File: src/rtl/mdu_pkg.sv
// Shared multiply/divide definitions: op codes and divider FSM states.
package mdu_pkg;

  localparam logic [3:0] OP_DIV  = 4'b0100;
  localparam logic [3:0] OP_DIVU = 4'b0101;
  localparam logic [3:0] OP_REM  = 4'b0110;
  localparam logic [3:0] OP_REMU = 4'b0111;

  typedef enum logic [1:0] {
    DIV_IDLE,
    DIV_CALC,
    DIV_FIX,
    DIV_DONE
  } div_state_e;

  function automatic logic op_is_signed(input logic [3:0] op);
    return (op == OP_DIV) || (op == OP_REM);
  endfunction

  function automatic logic op_is_rem(input logic [3:0] op);
    return (op == OP_REM) || (op == OP_REMU);
  endfunction

endpackage

File: src/rtl/div_step.sv
// One radix-2 restoring division step on the {rem, quot} register pair.
module div_step #(
  parameter int unsigned XLEN = 32
) (
  input  logic [XLEN-1:0] rem,
  input  logic [XLEN-1:0] quot,
  input  logic [XLEN-1:0] divisor,
  output logic [XLEN-1:0] rem_next,
  output logic [XLEN-1:0] quot_next
);

  logic [XLEN:0] shifted;
  logic [XLEN:0] diff;

  // Shift in the next dividend bit, trial-subtract, keep or restore.
  always_comb begin
    shifted = {rem, quot[XLEN-1]};
    diff    = shifted - {1'b0, divisor};
    if (!diff[XLEN]) begin
      rem_next  = diff[XLEN-1:0];
      quot_next = {quot[XLEN-2:0], 1'b1};
    end else begin
      rem_next  = shifted[XLEN-1:0];
      quot_next = {quot[XLEN-2:0], 1'b0};
    end
  end

endmodule

File: src/rtl/div_unit_iter.sv
// Iterative RV32M divider (DIV/DIVU/REM/REMU), BITS_PER_CYCLE quotient bits
// per cycle, with tag pass-through, output back-pressure and flush.
module div_unit_iter
  import mdu_pkg::*;
#(
  parameter int unsigned XLEN           = 32,
  parameter int unsigned BITS_PER_CYCLE = 1,
  parameter int unsigned ROB_W          = 6,
  parameter int unsigned PREG_W         = 7
) (
  input  logic              clk,
  input  logic              rst,
  input  logic              valid_i,
  output logic              ready_o,
  input  logic [XLEN-1:0]   operand_a_i,
  input  logic [XLEN-1:0]   operand_b_i,
  input  logic [3:0]        op_i,
  input  logic [ROB_W-1:0]  rob_id_i,
  input  logic [PREG_W-1:0] phys_dest_i,
  input  logic              flush_i,
  output logic              valid_o,
  input  logic              ready_i,
  output logic [XLEN-1:0]   result_o,
  output logic [ROB_W-1:0]  rob_id_o,
  output logic [PREG_W-1:0] phys_dest_o,
  output logic              exception_o
);

  localparam int unsigned N     = XLEN / BITS_PER_CYCLE;
  localparam int unsigned CNT_W = $clog2(N + 1);

  div_state_e        state;
  logic [CNT_W-1:0]  cnt;
  logic [XLEN-1:0]   rem_q;
  logic [XLEN-1:0]   quot_q;
  logic [XLEN-1:0]   dvsr_q;
  logic              q_neg;
  logic              r_neg;
  logic              rem_op_q;
  logic [ROB_W-1:0]  rob_q;
  logic [PREG_W-1:0] pd_q;

  logic              op_legal;
  logic              op_signed;
  logic              op_rem;
  logic              a_neg;
  logic              b_neg;
  logic              div_zero;
  logic              sovf;
  logic [XLEN-1:0]   a_abs;
  logic [XLEN-1:0]   b_abs;
  logic [XLEN-1:0]   rem_step;
  logic [XLEN-1:0]   quot_step;

  assign ready_o = (state == DIV_IDLE);

  // Request decode: legality, signedness, magnitudes and fast-path detection.
  always_comb begin
    op_legal  = (op_i == OP_DIV) || (op_i == OP_DIVU) ||
                (op_i == OP_REM) || (op_i == OP_REMU);
    op_signed = op_is_signed(op_i);
    op_rem    = op_is_rem(op_i);
    a_neg     = op_signed & operand_a_i[XLEN-1];
    b_neg     = op_signed & operand_b_i[XLEN-1];
    a_abs     = a_neg ? -operand_a_i : operand_a_i;
    b_abs     = b_neg ? -operand_b_i : operand_b_i;
    div_zero  = (operand_b_i == '0);
    sovf      = op_signed && (operand_a_i == {1'b1, {(XLEN-1){1'b0}}}) &&
                (operand_b_i == '1);
  end

  // Chain of restoring steps; each stage feeds the next within one cycle.
  for (genvar g = 0; g < BITS_PER_CYCLE; g++) begin : g_step
    logic [XLEN-1:0] rem_src;
    logic [XLEN-1:0] quot_src;
    logic [XLEN-1:0] rem_nxt;
    logic [XLEN-1:0] quot_nxt;
    if (g == 0) begin : g_first
      assign rem_src  = rem_q;
      assign quot_src = quot_q;
    end else begin : g_next
      assign rem_src  = g_step[g-1].rem_nxt;
      assign quot_src = g_step[g-1].quot_nxt;
    end
    div_step #(.XLEN(XLEN)) u_step (
      .rem       (rem_src),
      .quot      (quot_src),
      .divisor   (dvsr_q),
      .rem_next  (rem_nxt),
      .quot_next (quot_nxt)
    );
  end

  assign rem_step  = g_step[BITS_PER_CYCLE-1].rem_nxt;
  assign quot_step = g_step[BITS_PER_CYCLE-1].quot_nxt;

  // Divider FSM with registered result, tags and handshake.
  always_ff @(posedge clk) begin
    if (rst) begin
      state       <= DIV_IDLE;
      cnt         <= '0;
      rem_q       <= '0;
      quot_q      <= '0;
      dvsr_q      <= '0;
      q_neg       <= 1'b0;
      r_neg       <= 1'b0;
      rem_op_q    <= 1'b0;
      rob_q       <= '0;
      pd_q        <= '0;
      valid_o     <= 1'b0;
      result_o    <= '0;
      rob_id_o    <= '0;
      phys_dest_o <= '0;
      exception_o <= 1'b0;
    end else if (flush_i) begin
      state   <= DIV_IDLE;
      valid_o <= 1'b0;
    end else begin
      case (state)
        DIV_IDLE: begin
          if (valid_i) begin
            rob_q    <= rob_id_i;
            pd_q     <= phys_dest_i;
            rem_op_q <= op_rem;
            if (!op_legal || div_zero || sovf) begin
              state       <= DIV_DONE;
              valid_o     <= 1'b1;
              rob_id_o    <= rob_id_i;
              phys_dest_o <= phys_dest_i;
              exception_o <= !op_legal;
              if (!op_legal)
                result_o <= '0;
              else if (div_zero)
                result_o <= op_rem ? operand_a_i : '1;
              else
                result_o <= op_rem ? '0 : operand_a_i;
            end else begin
              state  <= DIV_CALC;
              cnt    <= CNT_W'(N);
              rem_q  <= '0;
              quot_q <= a_abs;
              dvsr_q <= b_abs;
              q_neg  <= a_neg ^ b_neg;
              r_neg  <= a_neg;
            end
          end
        end
        DIV_CALC: begin
          rem_q  <= rem_step;
          quot_q <= quot_step;
          cnt    <= cnt - CNT_W'(1);
          if (cnt == CNT_W'(1))
            state <= DIV_FIX;
        end
        DIV_FIX: begin
          if (rem_op_q)
            result_o <= r_neg ? -rem_q : rem_q;
          else
            result_o <= q_neg ? -quot_q : quot_q;
          rob_id_o    <= rob_q;
          phys_dest_o <= pd_q;
          exception_o <= 1'b0;
          valid_o     <= 1'b1;
          state       <= DIV_DONE;
        end
        DIV_DONE: begin
          if (ready_i) begin
            valid_o <= 1'b0;
            state   <= DIV_IDLE;
          end
        end
        default: state <= DIV_IDLE;
      endcase
    end
  end

endmodule

File: config.mk
export PLATFORM = asap7
export DESIGN_NAME = div_unit_iter
export DESIGN_NICKNAME = d
export VERILOG_FILES = /design/src/rtl/mdu_pkg.sv /design/src/rtl/div_step.sv /design/src/rtl/div_unit_iter.sv
export SDC_FILE = /design/constraint.sdc
export NUM_CORES = 1
export LEC_CHECK = 0
export BUFFER_PORTS_ARGS = -buffer_cell BUFx4_ASAP7_75t_R
export CORE_ASPECT_RATIO = 0.6
export CORE_MARGIN = 2
export CORE_UTILIZATION = 40
export CORNER = BC
export DETAILED_ROUTE_END_ITERATION = 8
export PLACE_DENSITY = 0.56
export SYNTH_ARGS = -nofsm -noshare
export SYNTH_HDL_FRONTEND = slang
export SYNTH_SLANG_ARGS = --single-unit
File: constraint.sdc
# times in ps, capacitances in fF
create_clock -name clk -period 510 [get_ports clk]
set_input_delay 102 -clock clk [delete_from_list [all_inputs] [get_ports clk]]
set_output_delay 102 -clock clk [all_outputs]
set_load 0.5 [all_outputs]
==> flow_summary.toml, run 1 <==
[yosys]
netlist.top_cell.by_area = "DFFHQNx1_ASAP7_75t_R"
postSynthNetCount = 1668
netlist_top_cells_area = "DFFHQNx1_ASAP7_75t_R 25%, XNOR2x2_ASAP7_75t_R 11%, OA211x2_ASAP7_75t_R 8.8%"
yosysUniqueCellTypes = 48
seq_area_frac_synth_pct = 24.6
ys.flop_type = "DFFHQNx1_ASAP7_75t_R"
yosys_warnings = 1
mappedNetlistArea_um2 = 198
synthesis.area_per_instance_um2 = 0.125
synth-seq-cells = 167
netlist_instances = 1581
synth_top_cell_area_share_pct = 24.6
synth_async_sr_flop_share_pct = 0

[placed_design]
port_buffers = 133
place.gp.congestion = 0.605
dp.final_hpwl_mm = 4.66

[critical_path]
critPathRequiredTime_ps = 568
timing.critical_path.max_delay_family = "compound AO/OA/AOI/OAI gates"
timing.critical_path.to_type = "flip-flop"
path_max_fanout = 9
cpPeakStageDelay_ps = 58
timing.reg2reg.setup_slack_ps = 74
cp_cell_sequence = "INVx1 -> FAx1 -> INVx1 -> MAJx2 -> AO211x2 -> AO31x2 -> AO32x1 -> AO32x1 -> AOI22x1 -> NAND2x1 -> AND2x2 -> AO222x2"
cp_slowest_cell = "DFFHQNx1_ASAP7_75t_R"
crit_type = "flip-flop to flip-flop"
timing.critical_path.arrival_ps = 493
cp_num_buf_inv = 2
startpoint_type = "flip-flop"

[clocking]
clock_sinks = 167
numCtsBuffers = 17
htree_num_levels = 4
cts.hold.buffers_added = 0
source_to_sink_clock_delay_at_the_later_pin_of_the_worst_skew_pair_ps = 63
cts.repair_timing.setup_buffer_count = 0
cts.reportedPaths.clkPinSlew_ps = 13
root_buffer_selected_by_cts = "BUFx8_ASAP7_75t_R"
cts_resized = 0
max_buffers_root_to_sink = 2
tritoncts = "built"

[sta]
finalSetupTns_ps = 0
setup-violations-final = 0
rsz0062_at_grt = "false"
finalWorstPathRequiredPeriod_ps = 436
max_freq_mhz = 2300
clock-skew-final_ps = 6.61
finalMaxSlewViolations = 0
max_slew_margin_pct = 25.4
worst-slew-pin-transition_ps = 239
hold_viol_final = 0
final_min_period_over_clock_period_pct = 85.4

[grt]
grt_max_degree = 87
global_route_wire_length_before_repair_mm = 8.47
grtUsageTotal_pct = 9.87
first_global_vias = 13200
grt_overflow = 0

[layout]
area_growth_pct = 10.6
layout.core_utilization_pct = 45.0
final_net_count = 1732
layout-drive-gt1-share_pct = 48.7
antenna_cells_inserted = 0

[routing]
via_count = 16200
routedWlPerCell_um = 3.27
drt-total-wl_mm = 5.94
first_iter_violations = 611
drtPass1Iterations = 6
ant_nets = 0
routed-wl-m4_um = 727
wl_m3_mm = 2.34
drc = 0
detail_route.vias_per_cell = 8.91
wl_m2_mm = 2.71

[floorplan]
design.die.area_um2 = 696
die_height_um = 21.2
core_um2 = 488
rows = 63
die_width_um = 32.7
start_util_pct = 40.7
io_pins = 134

[power_and_ir_drop]
power.share.combinational_pct = 37.0
total_switching_power_uw = 648
power_per_cell_area_nw_per_um2 = 8810
p_int_mw = 1.28
switching_fraction_pct = 33.5
clock_power_share_pct = 33.3
power.share.sequential_pct = 29.7
power.static_leakage_nw = 162
ir_worst_vdd_mv = 4.16

[outcome]
status = "finished, final reports clean"

[min_path]
worst_hold_path_type = "flip-flop to flip-flop"

[run]
drv_cap = 0
per-layer routing:
layer / global-route usage [%] / part of all wire [%] / up-vias
M6: 0 / 0 / 0
M7: 0 / 0 / -
M2: 27.5 / 46 / 9009
M1: - / - / 5783
M5: 2.00 / 2.9 / 2
M3: 15.3 / 39 / 1220
M4: 3.78 / 12 / 170
Yosys cell counts, types with 7 or more instances:
cell type / count
AOI211x1_ASAP7_75t_R: 31
OA211x2_ASAP7_75t_R: 149
BUFx6f_ASAP7_75t_R: 8
AO32x1_ASAP7_75t_R: 32
AND5x1_ASAP7_75t_R: 9
INVx1_ASAP7_75t_R: 114
BUFx2_ASAP7_75t_R: 102
AOI21x1_ASAP7_75t_R: 10
AND2x2_ASAP7_75t_R: 84
XOR2x2_ASAP7_75t_R: 51
OR2x2_ASAP7_75t_R: 30
AO221x1_ASAP7_75t_R: 20
XNOR2x1_ASAP7_75t_R: 8
AND4x1_ASAP7_75t_R: 24
XNOR2x2_ASAP7_75t_R: 130
DFFHQNx1_ASAP7_75t_R: 167
AND3x1_ASAP7_75t_R: 49
AO21x1_ASAP7_75t_R: 127
NAND2x1_ASAP7_75t_R: 125
OAI21x1_ASAP7_75t_R: 22
AO222x2_ASAP7_75t_R: 11
AO22x1_ASAP7_75t_R: 7
OR4x1_ASAP7_75t_R: 12
OR3x1_ASAP7_75t_R: 64
OA21x2_ASAP7_75t_R: 92
MAJx2_ASAP7_75t_R: 47
NOR2x1_ASAP7_75t_R: 22
stage by stage:
step / power, mW / instances / cell area (um2) / worst slack (ps) / hold WS (ps)
floorplan: 1.18 / 1581 / 198 / 133 / 44.3
finish: 1.93 / 1816 / 219 / 74.5 / 47.7
detailed placement: 1.30 / 1784 / 210 / 64.7 / 46.8
global placement: 1.30 / 1784 / 210 / 65.4 / 46.3
global route: 1.98 / 1816 / 219 / 58.4 / 49.5
CTS: 1.93 / 1816 / 219 / 79.7 / 47.5
area by class of cell:
type,count,area [um2]
Clock buffer,18,5.74
Fill cell,2461,268
Inverter,115,5.06
Sequential cell,167,48.7
Multi-Input combinational cell,1187,136
Clock inverter,14,3.67
Timing Repair Buffer,157,15.7
Tap cell,158,4.61
worst reg2reg max path, stage delays in order (launching register included):
cell and delay (ps):
DFFHQNx1_ASAP7_75t_R 58, INVx1_ASAP7_75t_R 35, FAx1_ASAP7_75t_R 34, INVx1_ASAP7_75t_R 13
MAJx2_ASAP7_75t_R 25, AO211x2_ASAP7_75t_R 21, AO31x2_ASAP7_75t_R 18, AO32x1_ASAP7_75t_R 34
AO32x1_ASAP7_75t_R 46, AOI22x1_ASAP7_75t_R 49, NAND2x1_ASAP7_75t_R 36, AND2x2_ASAP7_75t_R 32
AO222x2_ASAP7_75t_R 31
layout by cell type, fill, tap and decap left out, types with 3 or more instances in the layout:
master | Yosys | routed
DFFHQNx1_ASAP7_75t_R | 167 | 167
OA211x2_ASAP7_75t_R | 149 | 149
BUFx4_ASAP7_75t_R | 0 | 133
XNOR2x2_ASAP7_75t_R | 130 | 130
AO21x1_ASAP7_75t_R | 127 | 127
NAND2x1_ASAP7_75t_R | 125 | 125
INVx1_ASAP7_75t_R | 114 | 113
OA21x2_ASAP7_75t_R | 92 | 92
AND2x2_ASAP7_75t_R | 84 | 84
OR3x1_ASAP7_75t_R | 64 | 64
XOR2x2_ASAP7_75t_R | 51 | 51
AND3x1_ASAP7_75t_R | 49 | 49
MAJx2_ASAP7_75t_R | 47 | 47
AO32x1_ASAP7_75t_R | 32 | 32
AOI211x1_ASAP7_75t_R | 31 | 31
OR2x2_ASAP7_75t_R | 30 | 30
AND4x1_ASAP7_75t_R | 24 | 24
BUFx3_ASAP7_75t_R | 2 | 23
NOR2x1_ASAP7_75t_R | 22 | 22
OAI21x1_ASAP7_75t_R | 22 | 22
AO221x1_ASAP7_75t_R | 20 | 20
BUFx16f_ASAP7_75t_R | 0 | 16
OR4x1_ASAP7_75t_R | 12 | 12
AO222x2_ASAP7_75t_R | 11 | 11
AOI21x1_ASAP7_75t_R | 10 | 10
AND5x1_ASAP7_75t_R | 9 | 9
XNOR2x1_ASAP7_75t_R | 8 | 8
AO22x1_ASAP7_75t_R | 7 | 7
AO211x2_ASAP7_75t_R | 4 | 4
OR5x1_ASAP7_75t_R | 3 | 3
AO31x2_ASAP7_75t_R | 3 | 3
OA33x2_ASAP7_75t_R | 3 | 3
CKINVDCx6p67_ASAP7_75t_R | 0 | 3
CKINVDCx10_ASAP7_75t_R | 0 | 3
path summary, 6_finish.rpt:
kind	from	to	depth (start not counted)
setup / recovery	g_step[0].rem_src[0]	g_step[0].rem_src[28]	12
hold / removal	g_step[0].quot_src[6]	g_step[0].quot_src[6]	1
setup reg to reg	g_step[0].rem_src[0]	g_step[0].rem_src[28]	12
hold reg to reg	g_step[0].quot_src[6]	g_step[0].quot_src[6]	1
cell families after synthesis:
group,count (synthesis),synth area share [%]
buf+inv,227,6.97
fa+ha+maj,48,3.21
flops,167,24.6
compound gates,520,30.2
xor+xnor,189,15.3
simple gates,430,19.8
flip-flops by register name (all words and copies together) (netlist names):
name / flops
r_neg: 1
state: 2
phys_dest_o: 7
result_o: 32
exception_o: 1
g_step.quot_src: 32
g_step.rem_src: 32
dvsr_q: 32
rem_op_q: 1
cnt: 6
pd_q: 7
rob_q: 6
valid_o: 1
q_neg: 1
rob_id_o: 6
power groups by stage:
stage / logic (mW) / registers [mW] / clock network (mW)
detailed placement: 0.710 / 0.589 / 0
CTS: 0.712 / 0.573 / 0.649
finish: 0.716 / 0.574 / 0.643
global route: 0.742 / 0.575 / 0.666
floorplan: 0.603 / 0.577 / 0
global placement: 0.709 / 0.589 / 0
(Power assumes the default switching activity.)
==> run 2: changes to the inputs <==
--- a/config.mk
+++ b/config.mk
@@ -5,6 +5,7 @@
 export SDC_FILE = /design/constraint.sdc
 export NUM_CORES = 1
 export LEC_CHECK = 0
+export ABC_AREA = 1
 export BUFFER_PORTS_ARGS = -buffer_cell BUFx4_ASAP7_75t_R
 export CORE_ASPECT_RATIO = 0.6
 export CORE_MARGIN = 2
==> flow_summary.toml, run 2 <==
[yosys]
synthesis.area_per_instance_um2 = 0.111
yosysUniqueCellTypes = 42
netlist_top_cells_area = "DFFHQNx1_ASAP7_75t_R 19%, AOI21x1_ASAP7_75t_R 12%, NAND2x1_ASAP7_75t_R 9.7%"
post_synth_fa_ha_maj_area_fraction_pct = 0.134
netlist_instances = 2248
yosys_warnings = 1
ys.flop_type = "DFFHQNx1_ASAP7_75t_R"
postSynthNetCount = 2335
largest_family_of_logic_cells_by_synthesized_area = "compound AO/OA/AOI/OAI gates"
basic_gate_share_of_the_synthesized_area_counting_and_or_nand_and_nor_cells_pct = 29.5
synth.most_common_cell = "INVx1_ASAP7_75t_R"
netlist.top_cell.by_area = "DFFHQNx1_ASAP7_75t_R"
synth_async_sr_flop_share_pct = 0
seq_area_frac_synth_pct = 19.4
synth_compound_area_share_pct = 32.8
mappedNetlistArea_um2 = 251
synth_top_cell_area_share_pct = 19.4
synth-seq-cells = 167
yosys-top-cells-count = "285 x INVx1_ASAP7_75t_R, 279 x NAND2x1_ASAP7_75t_R, 267 x AOI21x1_ASAP7_75t_R"
post_synth_xor_area_fraction_pct = 7.95

[sta]
worst-slew-pin-transition_ps = 284
clock-skew-final_ps = 13.6
setup-violations-final = 0
finalSetupTns_ps = 0
rsz0062_at_grt = "false"
final_min_period_over_clock_period_pct = 74.1
max_slew_margin_pct = 11.2
finalWorstPathRequiredPeriod_ps = 378
hold_viol_final = 0
finalMaxSlewViolations = 0
max_freq_mhz = 2650

[layout]
layout-drive-gt1-share_pct = 24.6
final_net_count = 2381
filler_cell_count = 3193
mostFrequentLayoutCells = "284 x INVx1_ASAP7_75t_R, 279 x NAND2x1_ASAP7_75t_R, 267 x AOI21x1_ASAP7_75t_R"
layout_commonest_cell = "INVx1_ASAP7_75t_R"
area_growth_pct = 7.48
layout.core_utilization_pct = 43.6
antenna_cells_inserted = 0
finalInstanceArea_um2 = 269

[power_and_ir_drop]
power.static_leakage_nw = 179
power_per_cell_area_nw_per_um2 = 12600
clock_power_share_pct = 18.3
power.share.sequential_pct = 18.5
power.share.combinational_pct = 63.3
switching_fraction_pct = 49.6
total_switching_power_mw = 1.68
ir_worst_vdd_mv = 15.1
finalPower_mw = 3.39
p_int_mw = 1.71

[routing]
wl_m3_mm = 2.61
detail_route.vias_per_cell = 7.82
routed-wl-m4_um = 829
drt-total-wl_mm = 6.85
first_iter_violations = 325
routedWlPerCell_um = 2.76
drc = 0
ant_nets = 0
wl_m2_mm = 3.29
drtPass1Iterations = 4
via_count = 19400

[outcome]
status = "finished, final reports clean"

[floorplan]
design.die.area_um2 = 849
rows = 71
die_height_um = 23.4
io_pins = 134
core_um2 = 618
start_util_pct = 40.6
die_width_um = 36.3

[placed_design]
port_buffers = 133
placedInstanceArea_um2 = 260
dp.final_hpwl_mm = 5.61
place.gp.congestion = 0.595

[critical_path]
startpoint_type = "flip-flop"
r2r-start = "g_step[0].rem_src[0]"
timing.critical_path.arrival_ps = 425
critPathRequiredTime_ps = 558
crit_type = "flip-flop to flip-flop"
worstSetupStartpoint = "g_step[0].rem_src[0]"
timing.critical_path.to_type = "flip-flop"
path_max_fanout = 17

[clocking]
source_to_sink_clock_delay_at_the_later_pin_of_the_worst_skew_pair_ps = 70
numCtsBuffers = 17
cts_resized = 0
cts.repair_timing.setup_buffer_count = 0
tritoncts = "built"
cts.reportedPaths.clkPinSlew_ps = 14
cts.hold.buffers_added = 0
root_buffer_selected_by_cts = "BUFx8_ASAP7_75t_R"
htree_num_levels = 4
clock_sinks = 167
max_buffers_root_to_sink = 2

[run]
drv_cap = 0

[grt]
grtUsageTotal_pct = 9.52
first_global_vias = 16700
grt_overflow = 0
global_route_wire_length_before_repair_mm = 10.0
grt_max_degree = 87

[min_path]
worst_hold_path_type = "flip-flop to flip-flop"
timing.hold.worst.start = "phys_dest_o[6]"
[run 2: changes by cell type in the layout (fill, tap and decap cells not counted), sizes merged, moves of 42 or more]
cell / delta
NAND2: +185
AO21: +80
AOI21: +257
OA211: -147
INV: +181
XOR2: +42
NOR2: +199
OR3: -62
MAJ: -46
XNOR2: -107
OAI21: +129
[run 2: worst max-delay path: stages, from the launching register on]
cell and delay [ps]:
DFFHQNx1_ASAP7_75t_R 57, INVx1_ASAP7_75t_R 29, FAx1_ASAP7_75t_R 34, NOR2x1_ASAP7_75t_R 22
OAI21x1_ASAP7_75t_R 20, OAI21x1_ASAP7_75t_R 20, NAND2x1_ASAP7_75t_R 17, AOI21x1_ASAP7_75t_R 16
OAI21x1_ASAP7_75t_R 18, NAND2x2_ASAP7_75t_R 34, BUFx3_ASAP7_75t_R 39, NAND2x1_ASAP7_75t_R 14
NAND2x1_ASAP7_75t_R 9, AOI21x1_ASAP7_75t_R 9
[run 2: path summary, 6_finish.rpt]
path,end,depth (start not counted),slack (ps)
worst max-delay path,g_step[0].rem_src[15],13,132
worst min-delay path,phys_dest_o[6],1,36
worst max register to register,g_step[0].rem_src[15],13,132
worst min register to register,phys_dest_o[6],1,36
[run 2: logic make-up (layout without fill, tap and decap cells)]
group / count (synthesis) / in the layout
compound gates: 758 / 758
xor+xnor: 124 / 124
fa+ha+maj: 2 / 2
buf+inv: 437 / 496
flops: 167 / 167
simple gates: 760 / 760
[run 2: power groups by stage]
stage | Clock (mW) | Sequential [mW] | Combinational [mW]
after floorplan | 0 | 0.599 | 2.03
after global placement | 0 | 0.641 | 2.13
after detailed placement | 0 | 0.642 | 2.14
after CTS | 0.623 | 0.626 | 2.14
after global routing | 0.642 | 0.629 | 2.24
final | 0.620 | 0.626 | 2.15
[run 2: routing by layer]
metal | track usage (%) | part of all wire, % | vias to the layer above
M7 | 0 | 0 | -
M1 | - | - | 7384
M6 | 0 | 0 | 0
M4 | 3.80 | 12 | 118
M3 | 14.4 | 38 | 1123
M2 | 27.4 | 48 | 10800
M5 | 1.45 | 1.9 | 0
[run 2: cell type report]
type                       count  area, um2  share of cell area, %
tap                          178       5.19                   1.93
inverter                     295       13.2                   4.89
sequential                   167       48.7                   18.1
timing repair buffer         169       17.1                   6.34
clock inverter                14       3.37                   1.25
clock buffer                  18       5.54                   2.06
multi-input combinational   1644        176                   65.5
[run 2: per-stage QoR]
stage	hold slack, ps	cells	setup WS, ps
after CTS	36.5	2485	141
after floorplan	35.1	2248	201
after detailed placement	36.2	2453	110
after global routing	37.3	2485	120
after global placement	36.0	2453	113
final	36.3	2485	132
